$ cat config.mk
export PLATFORM = asap7
export DESIGN_NAME = stoplight_sequencer
export DESIGN_NICKNAME = d
export VERILOG_FILES = /design/src/rtl/stoplight_pkg.sv /design/src/rtl/stoplight_sequencer_lamp_decode.sv /design/src/rtl/stoplight_sequencer.sv
export SDC_FILE = /design/constraint.sdc
export NUM_CORES = 1
export LEC_CHECK = 0
export BUFFER_PORTS_ARGS = -buffer_cell BUFx3_ASAP7_75t_R
export CORE_ASPECT_RATIO = 0.8
export CORE_MARGIN = 1
export CORE_UTILIZATION = 55
export CORNER = WC
export DETAILED_ROUTE_END_ITERATION = 10
export GPL_TIMING_DRIVEN = 0
export PLACE_DENSITY = 0.83
export SLEW_MARGIN = 20
export SYNTH_ARGS = -nofsm -noshare
export SYNTH_HDL_FRONTEND = slang
export SYNTH_HIERARCHICAL = 1
export SYNTH_MINIMUM_KEEP_SIZE = 0
export SYNTH_SLANG_ARGS = --single-unit
$ cat constraint.sdc
# times in ps, capacitances in fF
create_clock -name clk -period 525 [get_ports clk]
set_input_delay 105 -clock clk [delete_from_list [all_inputs] [get_ports clk]]
set_output_delay 105 -clock clk [all_outputs]
set_load 2 [all_outputs]
$ cat src/rtl/stoplight_pkg.sv
// Shared types and helpers for the stoplight sequencer and its lamp decoder.
package stoplight_pkg;

  // Colour code, also the encoding presented on the phase output.
  typedef enum logic [1:0] {
    COL_NONE = 2'b00,
    COL_R    = 2'b01,
    COL_G    = 2'b10,
    COL_Y    = 2'b11
  } colour_t;

  typedef enum logic [2:0] {
    ST_IDLE,
    ST_DWELL,
    ST_REQ,
    ST_WAIT_CHG,
    ST_FAULT
  } seq_state_t;

  // Remaining green dwell allowed once a pedestrian request is seen.
  localparam int unsigned PED_TRUNC = 2;

  // Legal successor in the R -> G -> Y -> R cycle.
  function automatic colour_t next_colour(input colour_t c);
    colour_t n;
    case (c)
      COL_R:   n = COL_G;
      COL_G:   n = COL_Y;
      COL_Y:   n = COL_R;
      default: n = COL_NONE;
    endcase
    return n;
  endfunction

  // Lamp vector is {r, y, g}; anything other than exactly one lamp is NONE.
  function automatic colour_t lamps_to_colour(input logic [2:0] ryg);
    colour_t c;
    case (ryg)
      3'b100:  c = COL_R;
      3'b001:  c = COL_G;
      3'b010:  c = COL_Y;
      default: c = COL_NONE;
    endcase
    return c;
  endfunction

endpackage

$ cat src/rtl/stoplight_sequencer_lamp_decode.sv
// Registers the lamp inputs once and decodes them into a colour code.
module stoplight_lamp_decode
  import stoplight_pkg::*;
(
  input  logic       clk,
  input  logic       rst_n,
  input  logic       r,
  input  logic       y,
  input  logic       g,
  output colour_t    colour,
  output logic       one_hot,
  output logic [1:0] phase
);

  logic [2:0] lamp_q;

  // Sample {r,y,g} every cycle; all sequencer decisions use this copy.
  always_ff @(posedge clk or negedge rst_n) begin
    if (!rst_n) lamp_q <= '0;
    else        lamp_q <= {r, y, g};
  end

  // Decode the sampled lamps; NONE doubles as the not-one-hot indication.
  always_comb begin
    colour  = lamps_to_colour(lamp_q);
    one_hot = (colour != COL_NONE);
    phase   = colour;
  end

endmodule

$ cat src/rtl/stoplight_sequencer.sv
// Stoplight sequencer: holds each colour for its dwell, pulses start to the
// light FSM, and checks that the light follows R -> G -> Y -> R.
// Optional macro STOPLIGHT_PED_REQ_EN adds a ped_req input that shortens the
// green dwell.
module stoplight_sequencer
  import stoplight_pkg::*;
#(
  parameter int unsigned CNT_W       = 8,
  parameter int unsigned R_DWELL     = 20,
  parameter int unsigned G_DWELL     = 16,
  parameter int unsigned Y_DWELL     = 4,
  parameter int unsigned ACK_TIMEOUT = 8
) (
  input  logic       clk,
  input  logic       rst_n,
  input  logic       en,
  input  logic       clr_err,
`ifdef STOPLIGHT_PED_REQ_EN
  input  logic       ped_req,
`endif
  input  logic       r,
  input  logic       y,
  input  logic       g,
  output logic       start,
  output logic [1:0] phase,
  output logic       busy,
  output logic       err_onehot,
  output logic       err_order,
  output logic       err_timeout
);

  localparam logic [CNT_W-1:0] ACK_LIM = CNT_W'(ACK_TIMEOUT);

  seq_state_t       state_q, state_d;
  logic [CNT_W-1:0] cnt_q, cnt_d, cnt_dec, cnt_step;
  logic [CNT_W-1:0] tcnt_q, tcnt_d, tcnt_inc;
  colour_t          prev_q, prev_d;
  colour_t          colour;
  logic             one_hot;
  logic             start_d;
  logic             set_onehot, set_order, set_timeout;

  stoplight_lamp_decode u_decode (
    .clk     (clk),
    .rst_n   (rst_n),
    .r       (r),
    .y       (y),
    .g       (g),
    .colour  (colour),
    .one_hot (one_hot),
    .phase   (phase)
  );

  function automatic logic [CNT_W-1:0] dwell_load(input colour_t c);
    logic [CNT_W-1:0] v;
    case (c)
      COL_R:   v = CNT_W'(R_DWELL - 1);
      COL_G:   v = CNT_W'(G_DWELL - 1);
      COL_Y:   v = CNT_W'(Y_DWELL - 1);
      default: v = '0;
    endcase
    return v;
  endfunction

  // Saturating counter arithmetic.
  always_comb begin
    cnt_dec  = (cnt_q == '0) ? '0 : cnt_q - 1'b1;
    tcnt_inc = (tcnt_q == '1) ? tcnt_q : tcnt_q + 1'b1;
  end

`ifdef STOPLIGHT_PED_REQ_EN
  localparam logic [CNT_W-1:0] PED_CNT = CNT_W'(PED_TRUNC);

  // Pedestrian request on green: step as though the counter held PED_CNT.
  always_comb begin
    if (ped_req && (prev_q == COL_G) && (cnt_q > PED_CNT)) cnt_step = PED_CNT - 1'b1;
    else                                                    cnt_step = cnt_dec;
  end
`else
  // Full dwell always.
  always_comb cnt_step = cnt_dec;
`endif

  // Next-state, counter and error-detect logic.
  always_comb begin
    state_d     = state_q;
    cnt_d       = cnt_q;
    tcnt_d      = tcnt_q;
    prev_d      = prev_q;
    start_d     = 1'b0;
    set_onehot  = 1'b0;
    set_order   = 1'b0;
    set_timeout = 1'b0;

    if (state_q == ST_FAULT) begin
      if (clr_err) state_d = ST_IDLE;
    end else if (!en) begin
      state_d = ST_IDLE;
    end else begin
      case (state_q)
        ST_IDLE: begin
          if (one_hot) begin
            state_d = ST_DWELL;
            cnt_d   = dwell_load(colour);
            prev_d  = colour;
          end else begin
            set_onehot = 1'b1;
          end
        end
        ST_DWELL: begin
          if (!one_hot)                set_onehot = 1'b1;
          else if (colour != prev_q)   set_order  = 1'b1;
          else if (cnt_q == '0) begin
            state_d = ST_REQ;
            start_d = 1'b1;
          end else begin
            cnt_d = cnt_step;
          end
        end
        ST_REQ: begin
          tcnt_d  = '0;
          state_d = ST_WAIT_CHG;
        end
        ST_WAIT_CHG: begin
          tcnt_d = tcnt_inc;
          if (!one_hot) begin
            set_onehot = 1'b1;
          end else if (colour == prev_q) begin
            if (tcnt_inc >= ACK_LIM) set_timeout = 1'b1;
          end else if (colour == next_colour(prev_q)) begin
            state_d = ST_DWELL;
            cnt_d   = dwell_load(colour);
            prev_d  = colour;
          end else begin
            set_order = 1'b1;
          end
        end
        default: state_d = ST_IDLE;
      endcase
      // A same-cycle clr_err suppresses the new fault entirely.
      if (set_onehot || set_order || set_timeout)
        state_d = clr_err ? ST_IDLE : ST_FAULT;
    end
  end

  // State, counters, registered start and sticky error flags.
  always_ff @(posedge clk or negedge rst_n) begin
    if (!rst_n) begin
      state_q     <= ST_IDLE;
      cnt_q       <= '0;
      tcnt_q      <= '0;
      prev_q      <= COL_NONE;
      start       <= 1'b0;
      err_onehot  <= 1'b0;
      err_order   <= 1'b0;
      err_timeout <= 1'b0;
    end else begin
      state_q     <= state_d;
      cnt_q       <= cnt_d;
      tcnt_q      <= tcnt_d;
      prev_q      <= prev_d;
      start       <= start_d;
      err_onehot  <= clr_err ? 1'b0 : (err_onehot  | set_onehot);
      err_order   <= clr_err ? 1'b0 : (err_order   | set_order);
      err_timeout <= clr_err ? 1'b0 : (err_timeout | set_timeout);
    end
  end

  // Busy while a colour is being timed or a change is pending.
  always_comb busy = state_q inside {ST_DWELL, ST_REQ, ST_WAIT_CHG};

endmodule
$ cat asap7_excerpts/config.mk
# From asap7/config.mk (excerpt)
# A value set with ?= is a default, which the design's own settings replace.
export DONT_USE_CELLS          = *x1p*_ASAP7* *xp*_ASAP7*
export DONT_USE_CELLS          += SDF* ICG*
export MIN_ROUTING_LAYER       ?= M2
export MIN_CLK_ROUTING_LAYER   ?= M4
export MAX_ROUTING_LAYER       ?= M7
$ cat asap7_excerpts/tech.lef
# From asap7/lef/asap7_tech_1x_201209.lef (excerpt)
LAYER M1
  TYPE ROUTING ;
  DIRECTION VERTICAL ;
  PITCH 0.036 ;
  WIDTH 0.018 ;
END M1
LAYER M2
  TYPE ROUTING ;
  DIRECTION HORIZONTAL ;
  WIDTH 0.018 ;
  PITCH 0.045 0.036 ;
END M2
LAYER M3
  TYPE ROUTING ;
  DIRECTION VERTICAL ;
  PITCH 0.036 ;
  WIDTH 0.018 ;
END M3
LAYER M4
  TYPE ROUTING ;
  DIRECTION HORIZONTAL ;
  PITCH 0.048 ;
  WIDTH 0.024 ;
END M4
LAYER M5
  TYPE ROUTING ;
  DIRECTION VERTICAL ;
  PITCH 0.048 ;
  WIDTH 0.024 ;
END M5
LAYER M6
  TYPE ROUTING ;
  DIRECTION HORIZONTAL ;
  PITCH 0.064 ;
  WIDTH 0.032 ;
END M6
LAYER M7
  TYPE ROUTING ;
  DIRECTION VERTICAL ;
  PITCH 0.064 ;
  WIDTH 0.032 ;
  TYPE ROUTING ;
  DIRECTION VERTICAL ;
END M7
# From asap7/lef/asap7sc7p5t_28_R_1x_220121a.lef (excerpt)
SITE asap7sc7p5t
  CLASS CORE ;
  SIZE 0.054 BY 0.270 ;
END asap7sc7p5t
$ cat asap7_excerpts/setRC.tcl
# From asap7/setRC.tcl (excerpt)
# kohm/um and fF/um, for estimates until the routed wires are extracted.
set_layer_rc -layer M2 -resistance 4.62311E-02 -capacitance 1.84542E-01
set_layer_rc -layer M3 -resistance 3.63251E-02 -capacitance 1.53955E-01
set_layer_rc -layer M4 -resistance 2.03083E-02 -capacitance 1.89434E-01
set_layer_rc -layer M5 -resistance 1.93005E-02 -capacitance 1.71593E-01
set_layer_rc -layer M6 -resistance 1.18619E-02 -capacitance 1.76146E-01
set_layer_rc -layer M7 -resistance 1.25311E-02 -capacitance 1.47030E-01
set_wire_rc -signal -resistance 3.23151E-02 -capacitance 1.73323E-01
set_wire_rc -clock -resistance 5.13971E-02 -capacitance 1.44549E-01
$ cat asap7_excerpts/cells.lib
/* Excerpt of the cell library that the flow read, with its values unchanged. It holds, for a
   selection of cell families, the type with the most total area after synthesis (run 1). It also
   covers part of the worst setup path after synthesis (run 1). Some of that path's arcs have their
   delay table, with only the index points near the path's slews and loads. Of an arc's conditions,
   only those that set its delay on the path are kept. Further tables are examples, with their first
   few index points only. Units and nominal conditions, the same in each file, are given once.
   Everything else is left out. */
/* asap7/lib/NLDM/asap7sc7p5t_AO_RVT_SS_nldm_211120.lib.gz */
library (asap7sc7p5t_AO_RVT_SS_nldm_211120) {
  delay_model : table_lookup;
  capacitive_load_unit (1,ff);
  leakage_power_unit : "1pW";
  time_unit : "1ps";
  voltage_unit : "1V";
  input_threshold_pct_fall : 50;
  input_threshold_pct_rise : 50;
  nom_temperature : 100;
  nom_voltage : 0.63;
  output_threshold_pct_fall : 50;
  output_threshold_pct_rise : 50;
  slew_lower_threshold_pct_fall : 10;
  slew_lower_threshold_pct_rise : 10;
  slew_upper_threshold_pct_fall : 90;
  slew_upper_threshold_pct_rise : 90;
  operating_conditions (PVT_0P63V_100C) {
    process : 1;
    temperature : 100;
    voltage : 0.63;
  }
  lu_table_template (delay_template_7x7_x1) {
    variable_1 : input_net_transition;
    variable_2 : total_output_net_capacitance;
  }
  cell (AO21x1_ASAP7_75t_R) {
    area : 0.08748;
    leakage_power () {
      value : 1595.57;
    }
    pin (Y) {
      direction : output;
      function : "(A1 * A2) + (B)";
      timing () {
        related_pin : "B";
        timing_sense : positive_unate;
        timing_type : combinational;
        when : "(!A1 * A2)";
        cell_fall (delay_template_7x7_x1) {
          index_1 ("20, 40");
          index_2 ("0.72, 1.44");
          values ( \
            "34.9007, 39.5338", \
            "39.6074, 44.2429" \
          );
        }
      }
    }
    pin (A1) {
      direction : input;
      capacitance : 0.514506;
    }
    pin (A2) {
      direction : input;
      capacitance : 0.528252;
    }
    pin (B) {
      direction : input;
      capacitance : 0.529141;
    }
  }
}
/* asap7/lib/NLDM/asap7sc7p5t_INVBUF_RVT_SS_nldm_220122.lib.gz */
library (asap7sc7p5t_INVBUF_RVT_SS_nldm_211120) {
  lu_table_template (delay_template_7x7_x1) {
    variable_1 : input_net_transition;
    variable_2 : total_output_net_capacitance;
  }
  cell (BUFx6f_ASAP7_75t_R) {
    area : 0.1458;
    pin (Y) {
      direction : output;
      function : "A";
      timing () {
        related_pin : "A";
        timing_sense : positive_unate;
        timing_type : combinational;
        cell_fall (delay_template_7x7_x1) {
          index_1 ("5, 10, 20");
          index_2 ("2.88, 5.76, 11.52");
          values ( \
            "23.4347, 26.8166, 32.4494", \
            "25.3251, 28.6431, 34.2268", \
            "28.8082, 32.1925, 37.8381" \
          );
        }
      }
    }
    pin (A) {
      direction : input;
      capacitance : 1.11924;
    }
  }
}
/* asap7/lib/NLDM/asap7sc7p5t_SEQ_RVT_SS_nldm_220123.lib */
library (asap7sc7p5t_SEQ_RVT_SS_nldm_220123) {
  lu_table_template (delay_template_7x7) {
    variable_1 : input_net_transition;
    variable_2 : total_output_net_capacitance;
  }
  power_lut_template (passive_power_template_7x1) {
    variable_1 : input_transition_time;
  }
  cell (DFFASRHQNx1_ASAP7_75t_R) {
    area : 0.37908;
    leakage_power () {
      value : 4004.39;
    }
    pin (QN) {
      direction : output;
      function : "IQN";
      timing () {
        related_pin : "CLK";
        timing_sense : non_unate;
        timing_type : rising_edge;
        cell_fall (delay_template_7x7) {
          index_1 ("5, 10");
          index_2 ("1.44, 2.88");
          values ( \
            "89.6984, 103.894", \
            "91.5516, 105.75" \
          );
        }
      }
    }
    pin (CLK) {
      direction : input;
      capacitance : 0.433982;
      internal_power () {
        when : "(!D * !RESETN * !SETN * !QN)";
        rise_power (passive_power_template_7x1) {
          index_1 ("5, 10, 20");
          values ( \
            "0.212268, 0.210696, 0.208206" \
          );
        }
      }
    }
    pin (D) {
      direction : input;
      capacitance : 0.527811;
    }
    pin (RESETN) {
      direction : input;
      capacitance : 0.704025;
    }
    pin (SETN) {
      direction : input;
      capacitance : 1.02641;
    }
    ff (IQN,IQNN) {
      clear : "!SETN";
      clocked_on : "CLK";
      next_state : "!D";
      preset : "!RESETN";
    }
  }
}
/* asap7/lib/NLDM/asap7sc7p5t_SIMPLE_RVT_SS_nldm_211120.lib.gz */
library (asap7sc7p5t_SIMPLE_RVT_SS_nldm_211120) {
  lu_table_template (delay_template_7x7_x1) {
    variable_1 : input_net_transition;
    variable_2 : total_output_net_capacitance;
  }
  cell (AND2x2_ASAP7_75t_R) {
    area : 0.08748;
    leakage_power () {
      value : 2258.46;
    }
    pin (Y) {
      direction : output;
      function : "(A * B)";
    }
    pin (A) {
      direction : input;
      capacitance : 0.447496;
    }
    pin (B) {
      direction : input;
      capacitance : 0.490388;
    }
  }
  cell (AND2x4_ASAP7_75t_R) {
    area : 0.1458;
    pin (Y) {
      direction : output;
      function : "(A * B)";
      timing () {
        related_pin : "B";
        timing_sense : positive_unate;
        timing_type : combinational;
        cell_fall (delay_template_7x7_x1) {
          index_1 ("20, 40");
          index_2 ("2.88, 5.76");
          values ( \
            "32.4194, 37.0414", \
            "39.4953, 43.9945" \
          );
        }
      }
    }
    pin (A) {
      direction : input;
      capacitance : 0.952813;
    }
    pin (B) {
      direction : input;
      capacitance : 0.914873;
    }
  }
  cell (NAND2x1_ASAP7_75t_R) {
    area : 0.08748;
    leakage_power () {
      value : 1019.9;
    }
    pin (Y) {
      direction : output;
      function : "(!A) + (!B)";
    }
    pin (A) {
      direction : input;
      capacitance : 0.924899;
    }
    pin (B) {
      direction : input;
      capacitance : 0.924444;
    }
  }
  cell (OR3x2_ASAP7_75t_R) {
    area : 0.10206;
    pin (Y) {
      direction : output;
      function : "(A) + (B) + (C)";
      timing () {
        related_pin : "C";
        timing_sense : positive_unate;
        timing_type : combinational;
        cell_fall (delay_template_7x7_x1) {
          index_1 ("20, 40");
          index_2 ("2.88, 5.76, 11.52");
          values ( \
            "63.8102, 73.986, 90.7058", \
            "67.4627, 77.6124, 94.3507" \
          );
        }
      }
    }
    pin (A) {
      direction : input;
      capacitance : 0.54974;
    }
    pin (B) {
      direction : input;
      capacitance : 0.50876;
    }
    pin (C) {
      direction : input;
      capacitance : 0.538296;
    }
  }
  cell (OR5x1_ASAP7_75t_R) {
    area : 0.11664;
    pin (Y) {
      direction : output;
      function : "(A) + (B) + (C) + (D) + (E)";
      timing () {
        related_pin : "C";
        timing_sense : positive_unate;
        timing_type : combinational;
        cell_fall (delay_template_7x7_x1) {
          index_1 ("10, 20, 40");
          index_2 ("0.72, 1.44");
          values ( \
            "68.2751, 75.3588", \
            "70.1291, 77.1945", \
            "73.5133, 80.5999" \
          );
        }
      }
    }
    pin (A) {
      direction : input;
      capacitance : 0.483058;
    }
    pin (B) {
      direction : input;
      capacitance : 0.434739;
    }
    pin (C) {
      direction : input;
      capacitance : 0.433194;
    }
    pin (D) {
      direction : input;
      capacitance : 0.434474;
    }
    pin (E) {
      direction : input;
      capacitance : 0.47167;
    }
  }
  cell (XOR2x1_ASAP7_75t_R) {
    area : 0.17496;
    pin (Y) {
      direction : output;
      function : "(A * !B) + (!A * B)";
      timing () {
        related_pin : "B";
        timing_sense : positive_unate;
        timing_type : combinational;
        when : "!A";
        cell_fall (delay_template_7x7_x1) {
          index_1 ("20, 40, 80");
          index_2 ("0.72, 1.44");
          values ( \
            "37.8011, 41.0106", \
            "44.1663, 47.1082", \
            "54.2152, 57.4548" \
          );
        }
      }
    }
    pin (A) {
      direction : input;
      capacitance : 1.40758;
    }
    pin (B) {
      direction : input;
      capacitance : 1.41527;
    }
  }
}
=== Yosys cells after proc, flatten, opt, wreduce, memory -nomap -nowiden ===
Cells that the tools add are included.

* Register bits: 28
* Bits in latches: 0
* Memory bits (writable): 0
* ROM bits: 0
* Output and inout port bits: 7
* Word-level logic and storage cells: 131
* Memories kept: 0

* Add/sub/neg operators: 2
* $mul: 0
* Div/mod/pow operators: 0
* Order comparisons: 1
* Equal/unequal tests: 32
* Shift-type cells: 0
* Mux-type cells: 69
* Bitwise logic cells: 4
* Reductions and logical operators: 14

{| class="wikitable"
|+ Operators by type and width
! kind !! number
|-
| two-way mux 8 bit || 8
|-
| two-way mux 3 bit || 12
|-
| inequality test 5 bit (second input constant) || 7
|-
| two-way mux 1 bit || 32
|-
| case mux 8 bit (3 select lines) || 1
|-
| two-way mux 2 bit || 9
|-
| inequality test 2 bit (second input constant) || 8
|-
| case mux 8 bit (2 select lines) || 1
|-
| case mux 5 bit (3 select lines) || 1
|-
| case mux 2 bit (3 select lines) || 2
|-
| case mux 3 bit (4 select lines) || 1
|-
| AND reduction 10 bit || 1
|-
| == test 3 x 2 -> 1 bit (second input constant) || 3
|-
| adder 8 x 1 -> 8 bit (second input constant) || 1
|-
| == test 2 bit (second input constant) || 4
|-
| == test 8 bit (second input constant) || 1
|-
| greater-or-equal comparator 8 x 4 -> 1 bit (second input constant) || 1
|-
| logical NOT 8 bit || 1
|-
| AND reduction 8 bit || 1
|-
| subtractor 8 x 1 -> 8 bit (second input constant) || 1
|-
| AND reduction 7 bit || 1
|-
| == test 3 x 1 -> 1 bit (second input constant) || 2
|-
| == test 3 bit (second input constant) || 2
|-
| nonzero test 2 bit || 3
|-
| other kinds (12) || 18
|}

=== Logic depth before layout (Yosys ltp) ===
Gate-level depths: netlist (run 1).

* Word-level depth: 20
* Mapped depth: 11
* Depth with buffers taken out: 9

=== By module ===
The synthesis (run 1) kept the hierarchy.

{| class="wikitable"
|+ Modules (own cells, without submodules)
! module !! times used !! cells an instance !! area an instance (um^2)
|-
| stoplight_sequencer || 1 || 194 || 25.952
|-
| stoplight_lamp_decode || 1 || 13 || 2.202
|}

=== Worst setup path before layout (run 1) ===
No wires, ideal clock.

* Path type: register to register
* Start point: reg u_decode.lamp_q[1]
* End point: reg cnt_q[5]
* Library setup time: 10.9 ps
* Arrival: 562.0 ps
* Slack: -47.9 ps
* Stages on the path, launching flop included: 12
* Buffers on the path: 3
* Clock period less this slack: 572.9 ps
* Cells stage by stage: DFFASRHQNx1 -> XOR2x1 -> AND2x4 -> BUFx6f -> XNOR2x1 -> OR3x2 -> AND3x2 -> OR5x1 -> BUFx3 -> AO21x1 -> AO32x1 -> BUFx3

* Word-level cells in the longest chain between the ends: 5
* Elaborated cells on any way between the ends: 15
* Classes of those cells: 12 x eq/ne; 1 x mux; 2 x reduce/logical

{| class="wikitable"
|+ Ends and longest elaborated chain
! what !! RTL line !! text
|-
| from (decl) || stoplight_sequencer_lamp_decode.sv:15 || <nowiki>logic [2:0] lamp_q;</nowiki>
|-
| from (signal assigned) || stoplight_sequencer_lamp_decode.sv:20 || <nowiki>else lamp_q <= {r, y, g};</nowiki>
|-
| == test 3 x 2 -> 1 bit (tied with other cells) || stoplight_pkg.sv:38 || <nowiki>case (ryg)</nowiki>
|-
| case mux 2 bit (3 select lines) (*) || stoplight_pkg.sv:38 ||
|-
| net colour[1] || stoplight_sequencer.sv:38 || <nowiki>colour_t colour;</nowiki>
|-
| == test 2 bit (tied with other cells) || stoplight_sequencer.sv:130 || <nowiki>end else if (colour == next_colour(prev_q)) begin</nowiki>
|-
| inequality test 2 bit (no line) || -- ||
|-
| AND reduction 10 bit (no line) (*) || -- ||
|-
| to (signal assigned) || stoplight_sequencer.sv:159 || <nowiki>cnt_q <= cnt_d;</nowiki>
|-
| to (decl) || stoplight_sequencer.sv:35 || <nowiki>logic [CNT_W-1:0] cnt_q, cnt_d, cnt_dec, cnt_step;</nowiki>
|}

Mark *: on every way through the listed nets, which the timed path passes. The rest lies on a longest branch.
A chain may end at the register's enable or synchronous reset.

=== Worst setup path after layout (run 1) ===
* Start point: reg u_decode.lamp_q[1]
* End point: reg cnt_q[0]

* Word-level cells in the longest chain between the ends: 8
* Elaborated cells on any way between the ends: 24
* Classes of those cells: 15 x eq/ne; 7 x mux; 2 x reduce/logical

{| class="wikitable"
|+ Ends and longest elaborated chain
! what !! RTL line !! text
|-
| == test 3 x 2 -> 1 bit (tied with other cells) || stoplight_pkg.sv:38 ||
|-
| case mux 2 bit (3 select lines) (*) || stoplight_pkg.sv:38 ||
|-
| net colour[1] || stoplight_sequencer.sv:38 ||
|-
| == test 2 bit or == test 2 x 1 -> 1 bit (tied branches) || stoplight_sequencer.sv:56 || <nowiki>case (c)</nowiki>
|-
| case mux 5 bit (3 select lines) || stoplight_sequencer.sv:56 ||
|-
| two-way mux 8 bit || stoplight_sequencer.sv:130 ||
|-
| two-way mux 8 bit || stoplight_sequencer.sv:128 || <nowiki>end else if (colour == prev_q) begin</nowiki>
|-
| two-way mux 8 bit || stoplight_sequencer.sv:126 || <nowiki>if (!one_hot) begin</nowiki>
|-
| case mux 8 bit (3 select lines) || stoplight_sequencer.sv:100 || <nowiki>case (state_q)</nowiki>
|}

Mark *: on every way through the listed nets, which the timed path passes. The rest lies on a longest branch. The select of a mux whose other input is x is not followed.

=== The excerpt's cells in the synthesized netlist (run 1) ===
{| class="wikitable"
|+ Cells by type
! cell !! number !! total area (um^2)
|-
| DFFASRHQNx1 || 28 || 10.614
|-
| NAND2x1 || 17 || 1.487
|-
| AND2x2 || 16 || 1.400
|-
| AO21x1 || 14 || 1.225
|-
| BUFx6f || 3 || 0.437
|-
| XOR2x1 || 1 || 0.175
|-
| AND2x4 || 1 || 0.146
|-
| OR5x1 || 1 || 0.117
|-
| OR3x2 || 1 || 0.102
|-
| types not in the excerpt (30) || 125 || 12.451
|-
| total || 207 || 28.154
|}

=== Worst setup path after synthesis (run 1), arc by arc ===
No wires, ideal clock.

* Path type: register to register
* Launch clock arrival: 0.0 ps

{| class="wikitable"
|+ Arcs
! cell !! pins !! edges !! input slew (ps) !! fanout !! output load (fF) !! arc delay (ps) !! output arrival (ps)
|-
| DFFASRHQNx1 || CLK -> QN || rise -> fall || 0.0 || 3 || 2.76 || 100.9 || 100.9
|-
| XOR2x1 || B -> Y || fall -> fall || 58.9 || 1 || 0.91 || 49.7 || 150.6
|-
| AND2x4 || B -> Y || fall -> fall || 28.4 || 3 || 2.57 || 34.9 || 185.5
|-
| BUFx6f || A -> Y || fall -> fall || 15.5 || 7 || 5.39 || 30.2 || 215.7
|-
| XNOR2x1 || B -> Y || fall -> fall || 16.4 || 2 || 1.61 || 34.3 || 249.9
|-
| OR3x2 || C -> Y || fall -> fall || 30.2 || 5 || 3.45 || 67.7 || 317.6
|-
| AND3x2 || B -> Y || fall -> fall || 33.6 || 3 || 1.45 || 35.3 || 352.9
|-
| OR5x1 || C -> Y || fall -> fall || 14.4 || 1 || 0.59 || 67.8 || 420.7
|-
| BUFx3 || A -> Y || fall -> fall || 25.3 || 6 || 4.13 || 37.8 || 458.5
|-
| AO21x1 || B -> Y || fall -> fall || 21.4 || 1 || 0.42 || 33.3 || 491.7
|-
| AO32x1 || B1 -> Y || fall -> fall || 12.4 || 1 || 0.59 || 43.3 || 535.0
|-
| BUFx3 || A -> Y || fall -> fall || 17.4 || 1 || 0.52 || 27.0 || 562.0
|}

* Arrival: 562.0 ps
* Required time: 514.1 ps
* Slack: -47.9 ps

==> results of run 1 <==
-- final cells by class --
type	instances	area, um^2
sequential	28	10.6
buffer	13	1.22
inverter	21	0.919
tie	28	1.22
clock buffer	4	0.394
fill	281	16.2
multi-input combinational	140	15.3
timing repair buffer	24	2.11
tap	46	1.34
-- logic make-up after synthesis --
kind of cell,share of synthesized area [%]
other,0.311
AO/OA/AOI/OAI,22.5
flip-flops,37.7
AND/OR/NAND/NOR,28.1
buffers and inverters,8.49
XOR/XNOR,2.95
-- stage by stage --
stage	total power, uW	cells	utilization (%)
after floorplan	193	233	-
after global placement	207	291	64.7
after detailed placement	209	291	64.7
after CTS	237	301	66.6
after global routing	248	304	67.1
final	239	304	67.1
-- worst max-delay path: stages, from the launching register on --
cell,delay (ps)
DFFASRHQNx1,125
XOR2x1,49
AND2x4,34
BUFx6f,27
XOR2x2,54
AOI211x1,41
BUFx3,43
OR5x1,82
BUFx6f,39
OR3x1,44
AND2x2,31
-- metal layers --
metal / track usage (%) / vias to the layer above / wire [um]
M7: 0 / - / 0
M6: 0 / 0 / 0
M5: 1.42 / 0 / 8
M4: 2.48 / 12 / 47
M3: 14.1 / 116 / 224
M2: 18.5 / 1113 / 193
M1: - / 785 / -
-- repair_timing --
item | in CTS | in global routing
endpoints found under the setup margin | 10 | 13
endpoints found under the hold margin | 0 | 0
pin swaps | 11 | 9
setup buffers | 8 | 4
resized for setup | 1 | 2
-- worst min path at each step --
stage                          to  slack (ps)  cells after the start
2_1_floorplan            cnt_q[0]          77                      0
3_3_place_gp             cnt_q[3]          84                      1
3_5_place_dp             cnt_q[3]          83                      1
4_1_cts        u_decode/lamp_q[0]           9                      1
5_1_grt        u_decode/lamp_q[0]           4                      1
6_report       u_decode/lamp_q[0]          12                      1
-- synthesized netlist by cell type (5+ instances only) --
| master | n |
|---|---|
| AND2x2 | 16 |
| AND3x1 | 7 |
| AND4x1 | 5 |
| AO21x1 | 14 |
| AOI21x1 | 6 |
| BUFx2 | 9 |
| DFFASRHQNx1 | 28 |
| INVx1 | 21 |
| NAND2x1 | 17 |
| OA21x2 | 12 |
| OAI21x1 | 7 |
| OR3x1 | 11 |
-- flip-flops by register name (all words and copies together), names as in the netlist --
signal           cells
u_decode/lamp_q      3
err_timeout          1
err_order            1
cnt_q                8
prev_q               2
tcnt_q               8
err_onehot           1
start                1
state_q              3
-- power groups by stage --
| stage | clock network [uW] | registers, uW | logic (uW) |
|---|---|---|---|
| final | 24.1 | 84.1 | 131 |
| after global routing | 25.8 | 85.4 | 137 |
| after CTS | 24.7 | 84.0 | 128 |
| after detailed placement | 0 | 85.2 | 124 |
| after global placement | 0 | 84.9 | 122 |
| after floorplan | 0 | 82.7 | 111 |
==> flow_metrics.tcl, run 1 <==
set metrics [dict create \
    ff2ff_path_depth 10 \
    grt_max_degree 29 \
    end_kind "flop" \
    min_from "g" \
    io_pins 14 \
    status "complete, but fails checks" \
    start_kind "flop" \
    vdd_drop_max_uv 3010 \
    fmax_mhz 1780 \
    hp-class "in -> reg" \
    detailedRoute.firstPassIterationCount 5 \
    crit-reg2reg-launch "u_decode/lamp_q[1]" \
    finalHoldViolCount 0 \
    internal_power_uw 142 \
    wl_per_cell_um 1.56 \
    insertion_delay_ps 78 \
    critical_path_class "reg -> reg" \
    cts-hold-fix-buffers 0 \
    grt_usage_pct 7.50 \
    avgSynthCellArea_um2 0.136 \
    r2r_setup_slack_ps -36 \
    switching_share_pct 40.4 \
    synth-async-reset-ratio_pct 100 \
    num_antenna_cells 0 \
    synthCells 207 \
    final_nets 266 \
    grt_pass1_wl_um 814 \
    period_needed_ps 561 \
    seq_area_frac_synth_pct 37.7 \
    synth.area.top_cells "DFFASRHQNx1 (38%), NAND2x1 (5.3%), AND2x2 (5.0%)" \
    drt-initial-drc-count 41 \
    via_per_inst 6.66 \
    crit_start "u_decode/lamp_q[1]" \
    final_cell_area_um2 33.1 \
    yosysUniqueCellTypes 39 \
    switchingPower_uw 96.7 \
    vias 2026 \
    die_w_um 10.0 \
    pwr-share-seq_pct 35.2 \
    cts_made_buffers 3 \
    cts_buffer_depth 2 \
    relSlewSlack_pct 60.0 \
    antenna_left 0 \
    maxCapViolCount 0 \
    dpl.hpwl_um 345 \
    die_area_um2 84.0 \
    finClkSkew_ps 9.46 \
    gr-total-overflow 0 \
    cts_sinks 28 \
    cp.arrival_ps 648 \
    pre_cts_ws_ps -58.8 \
    cp_max_fo 4 \
    rows 23 \
    grt_pass1_vias 1826 \
    p_per_area_nw_per_um2 7230 \
    yosys_register_bits 28 \
    endpoint "cnt_q[0]" \
    min_period_over_period_pct 107 \
    p_clk_share_pct 10.1 \
    yosysTopAreaCell "DFFASRHQNx1" \
    clockRootBuffer "BUFx2" \
    syn2layout_area_growth_pct 17.5 \
    setup_viol 12 \
    violations "negative setup slack" \
    tns_ps -267 \
    fp.coreArea_um2 49.3 \
    setup_slack_ps -36.4 \
    final_cell_mix "DFFASRHQNx1 (28), TIEHIx1 (28), INVx1 (21)" \
    worstMarginPinSlew_ps 128 \
    drc_errors 0 \
    hold_slack_ps 11.5 \
    wl_um 473 \
    dpl_cell_area_um2 31.9 \
    h-tree-depth 1 \
    die_h_um 8.40 \
    drive_gt1_share_pct 33.3 \
    r2r_end "cnt_q[0]" \
    required_ps 611 \
    start_util_pct 57.1 \
    clk_pin_slew_ps 70 \
    gp_congestion 0.519 \
    ys_warn_count 33 \
    tritoncts "built" \
    rsz0062_at_grt "true" \
    yosysTopAreaCellShare_pct 37.7 \
    port-buffer-count 12 \
    leakagePower_uw 0.339 \
    synth_ff_type "DFFASRHQNx1" \
    drv_slew 0 \
    comb_power_share_pct 54.8 \
    syn_area_um2 28.2 \
]
(Power assumes the default switching activity.)
==> inputs of run 2 (changes only) <==
--- a/config.mk
+++ b/config.mk
@@ -10,9 +10,11 @@
 export CORE_MARGIN = 1
 export CORE_UTILIZATION = 55
 export CORNER = WC
+export CTS_BUF_LIST = BUFx16f_ASAP7_75t_R
 export DETAILED_ROUTE_END_ITERATION = 10
 export GPL_TIMING_DRIVEN = 0
 export PLACE_DENSITY = 0.83
+export SETUP_SLACK_MARGIN = 40.0
 export SLEW_MARGIN = 20
 export SYNTH_ARGS = -nofsm -noshare
 export SYNTH_HDL_FRONTEND = slang
==> run 2 against run 1 <==
The flow still finishes with violations (negative setup slack); critical path depth grew 1; non-clock buffer count up 17; sequential cell count unchanged; largest cell class unchanged; setup slack got worse by 11 ps; first-iteration DRC count shrank 22%; register-to-register slack got worse by 11 ps; via count grew 5.1%; wire length is 6.3% higher; clock-buffer cell count down 1; cell count up 5.3%.
==> flow_metrics.tcl, run 2 (synthesis gave the netlist of run 1 again) <==
set metrics [dict create \
    seq_area_um2 10.6 \
    cp.arrival_ps 617 \
    drive_gt1_share_pct 38.0 \
    vdd_drop_max_uv 3920 \
    critical_path_class "reg -> reg" \
    cts_buffer_depth 2 \
    period_needed_ps 573 \
    vias 2130 \
    pre_cts_ws_ps -61.7 \
    grt_max_degree 29 \
    required_ps 569 \
    m2Wirelength_um 182 \
    final_cell_mix "DFFASRHQNx1 (28), TIEHIx1 (28), BUFx2 (23)" \
    rsz0062_at_grt "true" \
    status "complete, but fails checks" \
    num_antenna_cells 0 \
    gp_congestion 0.538 \
    io_pins 14 \
    leakagePower_uw 0.392 \
    fp.coreArea_um2 49.3 \
    fmax_mhz 1750 \
    cp_max_fo 4 \
    h-tree-depth 1 \
    finClkSkew_ps 2.26 \
    maxCapViolCount 0 \
    clk_pin_slew_ps 16 \
    cts_sinks 28 \
    dpl.hpwl_um 341 \
    start_util_pct 57.1 \
    port-buffer-count 12 \
    highest_layer "M5" \
    wl_um 503 \
    wl_m4_um 44 \
    cts-hold-fix-buffers 0 \
    grt_usage_pct 7.69 \
    n_fill_cell 254 \
    wl_m3_um 266 \
    die_h_um 8.40 \
    detailedRoute.firstPassIterationCount 4 \
    drv_slew 0 \
    wl_per_cell_um 1.57 \
    insertion_delay_ps 51 \
    final_nets 283 \
    hp-class "in -> reg" \
    setup_slack_ps -47.7 \
    top_regs "cnt_q x8, tcnt_q x8" \
    drc_errors 0 \
    via_per_inst 6.66 \
    min_period_over_period_pct 109 \
    die_w_um 10.0 \
    antenna_left 0 \
    start_kind "flop" \
    cts_made_buffers 3 \
    grt_pass1_wl_um 843 \
    violations "negative setup slack" \
    clockRootBuffer "BUFx16f" \
    gr-total-overflow 0 \
    p_per_area_nw_per_um2 7930 \
    hold_slack_ps 53.4 \
    finalHoldViolCount 0 \
    die_area_um2 84.0 \
    rows 23 \
    grt_pass1_vias 1963 \
    multi_input_area_um2 15.5 \
    tritoncts "built" \
    setup_viol 12 \
    end_kind "flop" \
    syn2layout_area_growth_pct 25.9 \
    drt-initial-drc-count 32 \
    relSlewSlack_pct 59.6 \
    worstMarginPinSlew_ps 129 \
]
## run 2: stage by stage
stage / instance area (um^2) / std cells / utilization [%] / TNS (ps) / total power [uW]
6_report: 35.4 / 320 / 71.9 / -351 / 281
2_1_floorplan: 29.5 / 233 / - / -105 / 194
4_1_cts: 35.1 / 315 / 71.1 / -272 / 274
3_5_place_dp: 31.9 / 291 / 64.8 / -236 / 209
3_3_place_gp: 31.9 / 291 / 64.8 / -185 / 207
5_1_grt: 35.4 / 320 / 71.9 / -519 / 290
## run 2: where the power goes
part	switching (uW)	total (uW)	internal [uW]
clock	16.2	47.2	31.0
combinational	69.1	150	81.1
sequential	17.7	83.3	65.6
total	103	281	178
## run 2: worst paths after layout
check | cells past startpoint | start | end | slack (ps)
max in group asynchronous | 1 | rst_n | err_timeout | 424
worst min-delay path | 1 | g | u_decode/lamp_q[0] | 53
min in group asynchronous | 1 | rst_n | u_decode/lamp_q[1] | 71
worst max register to register | 11 | u_decode/lamp_q[1] | cnt_q[5] | -48
worst max-delay path | 11 | u_decode/lamp_q[1] | cnt_q[5] | -48
worst min register to register | 1 | err_order | err_order | 85
## run 2: cell type report
cell class,count,area share [%]
clock buffers,3,2.71
flip-flops and latches,28,29.9
well taps,46,3.78
tie cells,28,3.46
multi-input cells,140,43.7
inverters,21,2.59
plain buffers,16,4.36
repair buffers,38,9.42
## run 2: repair_timing
action,4_1_cts,5_1_grt
setup endpoints to repair,15,15
pin swaps,10,6
resized for setup,10,2
setup buffers,21,5
gates cloned,0,0
## run 2: layer usage
layer	global-route usage [%]	vias to the layer above
M1	-	819
M2	17.0	1173
M3	16.7	123
M4	2.14	15
M5	1.32	0
M6	0	0
M7	0	-
## run 2: critical path, cell delays in order (launching register included)
cell and delay [ps]:
DFFASRHQNx1 110, XOR2x1 50, AND2x4 34, BUFx6f 27, XNOR2x1 34, OR3x2 61, AND3x2 35, OR5x1 72
BUFx3 37, AO21x1 33, AO32x1 44, BUFx3 27
==> inputs of run 3 (changes only) <==
--- a/config.mk
+++ b/config.mk
@@ -6,16 +6,17 @@
 export NUM_CORES = 1
 export LEC_CHECK = 0
 export BUFFER_PORTS_ARGS = -buffer_cell BUFx3_ASAP7_75t_R
+export CELL_PAD_IN_SITES_DETAIL_PLACEMENT = 1
+export CELL_PAD_IN_SITES_GLOBAL_PLACEMENT = 1
 export CORE_ASPECT_RATIO = 0.8
 export CORE_MARGIN = 1
-export CORE_UTILIZATION = 55
+export CORE_UTILIZATION = 44
 export CORNER = WC
 export CTS_BUF_LIST = BUFx16f_ASAP7_75t_R
 export DETAILED_ROUTE_END_ITERATION = 10
 export GPL_TIMING_DRIVEN = 0
-export PLACE_DENSITY = 0.83
+export PLACE_DENSITY = 0.87
 export SETUP_SLACK_MARGIN = 40.0
-export SLEW_MARGIN = 20
 export SYNTH_ARGS = -nofsm -noshare
 export SYNTH_HDL_FRONTEND = slang
 export SYNTH_HIERARCHICAL = 1
==> run 3 against run 2 <==
The flow still finishes with violations (negative setup slack); non-clock buffer count is 2 higher; clock-buffer cell count unchanged; critical endpoint unchanged; sequential share of layout area decreased by 0.27 points; largest power group unchanged; first-iteration DRC count down 3.1%; worst hold slack got worse by 2.1 ps.
==> flow_metrics.tcl, run 3 (synthesis gave the netlist of run 1 again) <==
set metrics [dict create \
    top_regs "cnt_q x8, tcnt_q x8" \
    setup_viol 12 \
    final_cell_mix "BUFx2 (28), DFFASRHQNx1 (28), TIEHIx1 (28)" \
    die_h_um 9.15 \
    insertion_delay_ps 53 \
    via_per_inst 6.41 \
    drt-initial-drc-count 31 \
    cts_made_buffers 3 \
    fmax_mhz 1760 \
    cts-hold-fix-buffers 0 \
    hp-class "in -> reg" \
    finalHoldViolCount 0 \
    start_util_pct 45.0 \
    finalPower_uw 279 \
    fp.coreArea_um2 62.5 \
    drv_slew 0 \
    h-tree-depth 1 \
    die_w_um 10.9 \
    finClkSkew_ps 3.65 \
    io_pins 14 \
    cp.arrival_ps 615 \
    cts_sinks 28 \
    finalNonFillerCells 328 \
    drive_gt1_share_pct 38.8 \
    leakagePower_uw 0.391 \
    period_needed_ps 570 \
    cp_max_fo 4 \
    gp_congestion 0.551 \
    syn2layout_area_growth_pct 27.0 \
    gr-total-overflow 0 \
    vias 2104 \
    tritoncts "built" \
    wl_per_cell_um 1.87 \
    num_antenna_cells 0 \
    dpl.hpwl_um 406 \
    wl_um 612 \
    min_period_over_period_pct 109 \
    clockRootBuffer "BUFx16f" \
    n_fill_cell 458 \
    cts_buffer_depth 2 \
    antenna_left 0 \
    p_per_area_nw_per_um2 7810 \
    required_ps 570 \
    tns_ps -357 \
    grt_max_degree 29 \
    detailedRoute.firstPassIterationCount 6 \
    port-buffer-count 12 \
    final_nets 285 \
    end_kind "flop" \
    grt_pass1_wl_um 986 \
    vdd_drop_max_uv 2420 \
    place_inst 297 \
    pre_cts_ws_ps -64.7 \
    rsz0062_at_grt "true" \
    setup_slack_ps -44.8 \
    worstMarginPinSlew_ps 136 \
    start_kind "flop" \
    grt_usage_pct 7.42 \
    grt_pass1_vias 2111 \
    clk_pin_slew_ps 19 \
    die_area_um2 100 \
    relSlewSlack_pct 57.4 \
    rows 26 \
    drc_errors 0 \
    critical_path_class "reg -> reg" \
    violations "negative setup slack" \
    hold_slack_ps 51.3 \
    maxCapViolCount 0 \
    status "complete, but fails checks" \
]
[run 3: cell types whose count changed in the layout (fill, tap and decap cells not counted)]
cell,delta
BUFx2,+5
BUFx3,-4
BUFx4f,+1
OR3x1,-1
OR3x2,+1
[run 3: repair_timing]
item,in CTS,in global routing
pin swaps,8,15
hold endpoints to repair,0,0
gates resized for setup,1,9
endpoints found under the setup margin,15,16
setup buffers,18,10
[run 3: worst max-delay path, cell delays in order (launching register included)]
cell and delay [ps]:
DFFASRHQNx1 109, XOR2x1 49, AND2x4 34, BUFx6f 28, XNOR2x1 32, OR3x2 63, AND3x2 34, OR5x1 68
BUFx3 34, AO21x1 34, AO32x1 46, BUFx3 28
[run 3: metrics by stage]
step / utilization, % / cell area [um^2]
2_1_floorplan: - / 29.5
3_3_place_gp: 51.3 / 32.1
3_5_place_dp: 51.3 / 32.1
4_1_cts: 55.2 / 34.5
5_1_grt: 57.2 / 35.8
6_report: 57.2 / 35.8
[run 3: final cells by class]
class	count	area [um^2]	share of cell area, %
multi-input combinational	140	15.5	43.4
sequential	28	10.6	29.7
timing repair buffer	40	3.47	9.70
buffer	16	1.55	4.32
tap	52	1.52	4.24
tie	28	1.22	3.42
clock buffer	3	0.962	2.69
inverter	21	0.919	2.57
[run 3: per-layer routing]
layer	GRT usage, %	part of all wire (%)	routed length, um	vias to the layer above
M4	1.83	7.2	44	9
M6	0	0	0	0
M2	17.0	37	228	1171
M5	0.868	0.98	6	0
M3	16.0	54	333	100
M7	0	0	0	-
M1	-	-	-	824
[run 3: path summary, 6_finish.rpt]
kind                                     from                 end  slack [ps]  cells after the start
max in group asynchronous               rst_n         err_timeout         420                      1
hold / removal                              g  u_decode/lamp_q[0]          51                      1
setup / recovery           u_decode/lamp_q[1]            cnt_q[5]         -45                     11
hold reg to reg                     err_order           err_order          86                      1
setup reg to reg           u_decode/lamp_q[1]            cnt_q[5]         -45                     11
min in group asynchronous               rst_n  u_decode/lamp_q[0]          70                      1
[run 3: power breakdown]
group / switching (uW) / internal [uW]
clock network: 17.1 / 31.0
logic: 70.2 / 77.0
registers: 18.1 / 65.5
total: 105 / 174
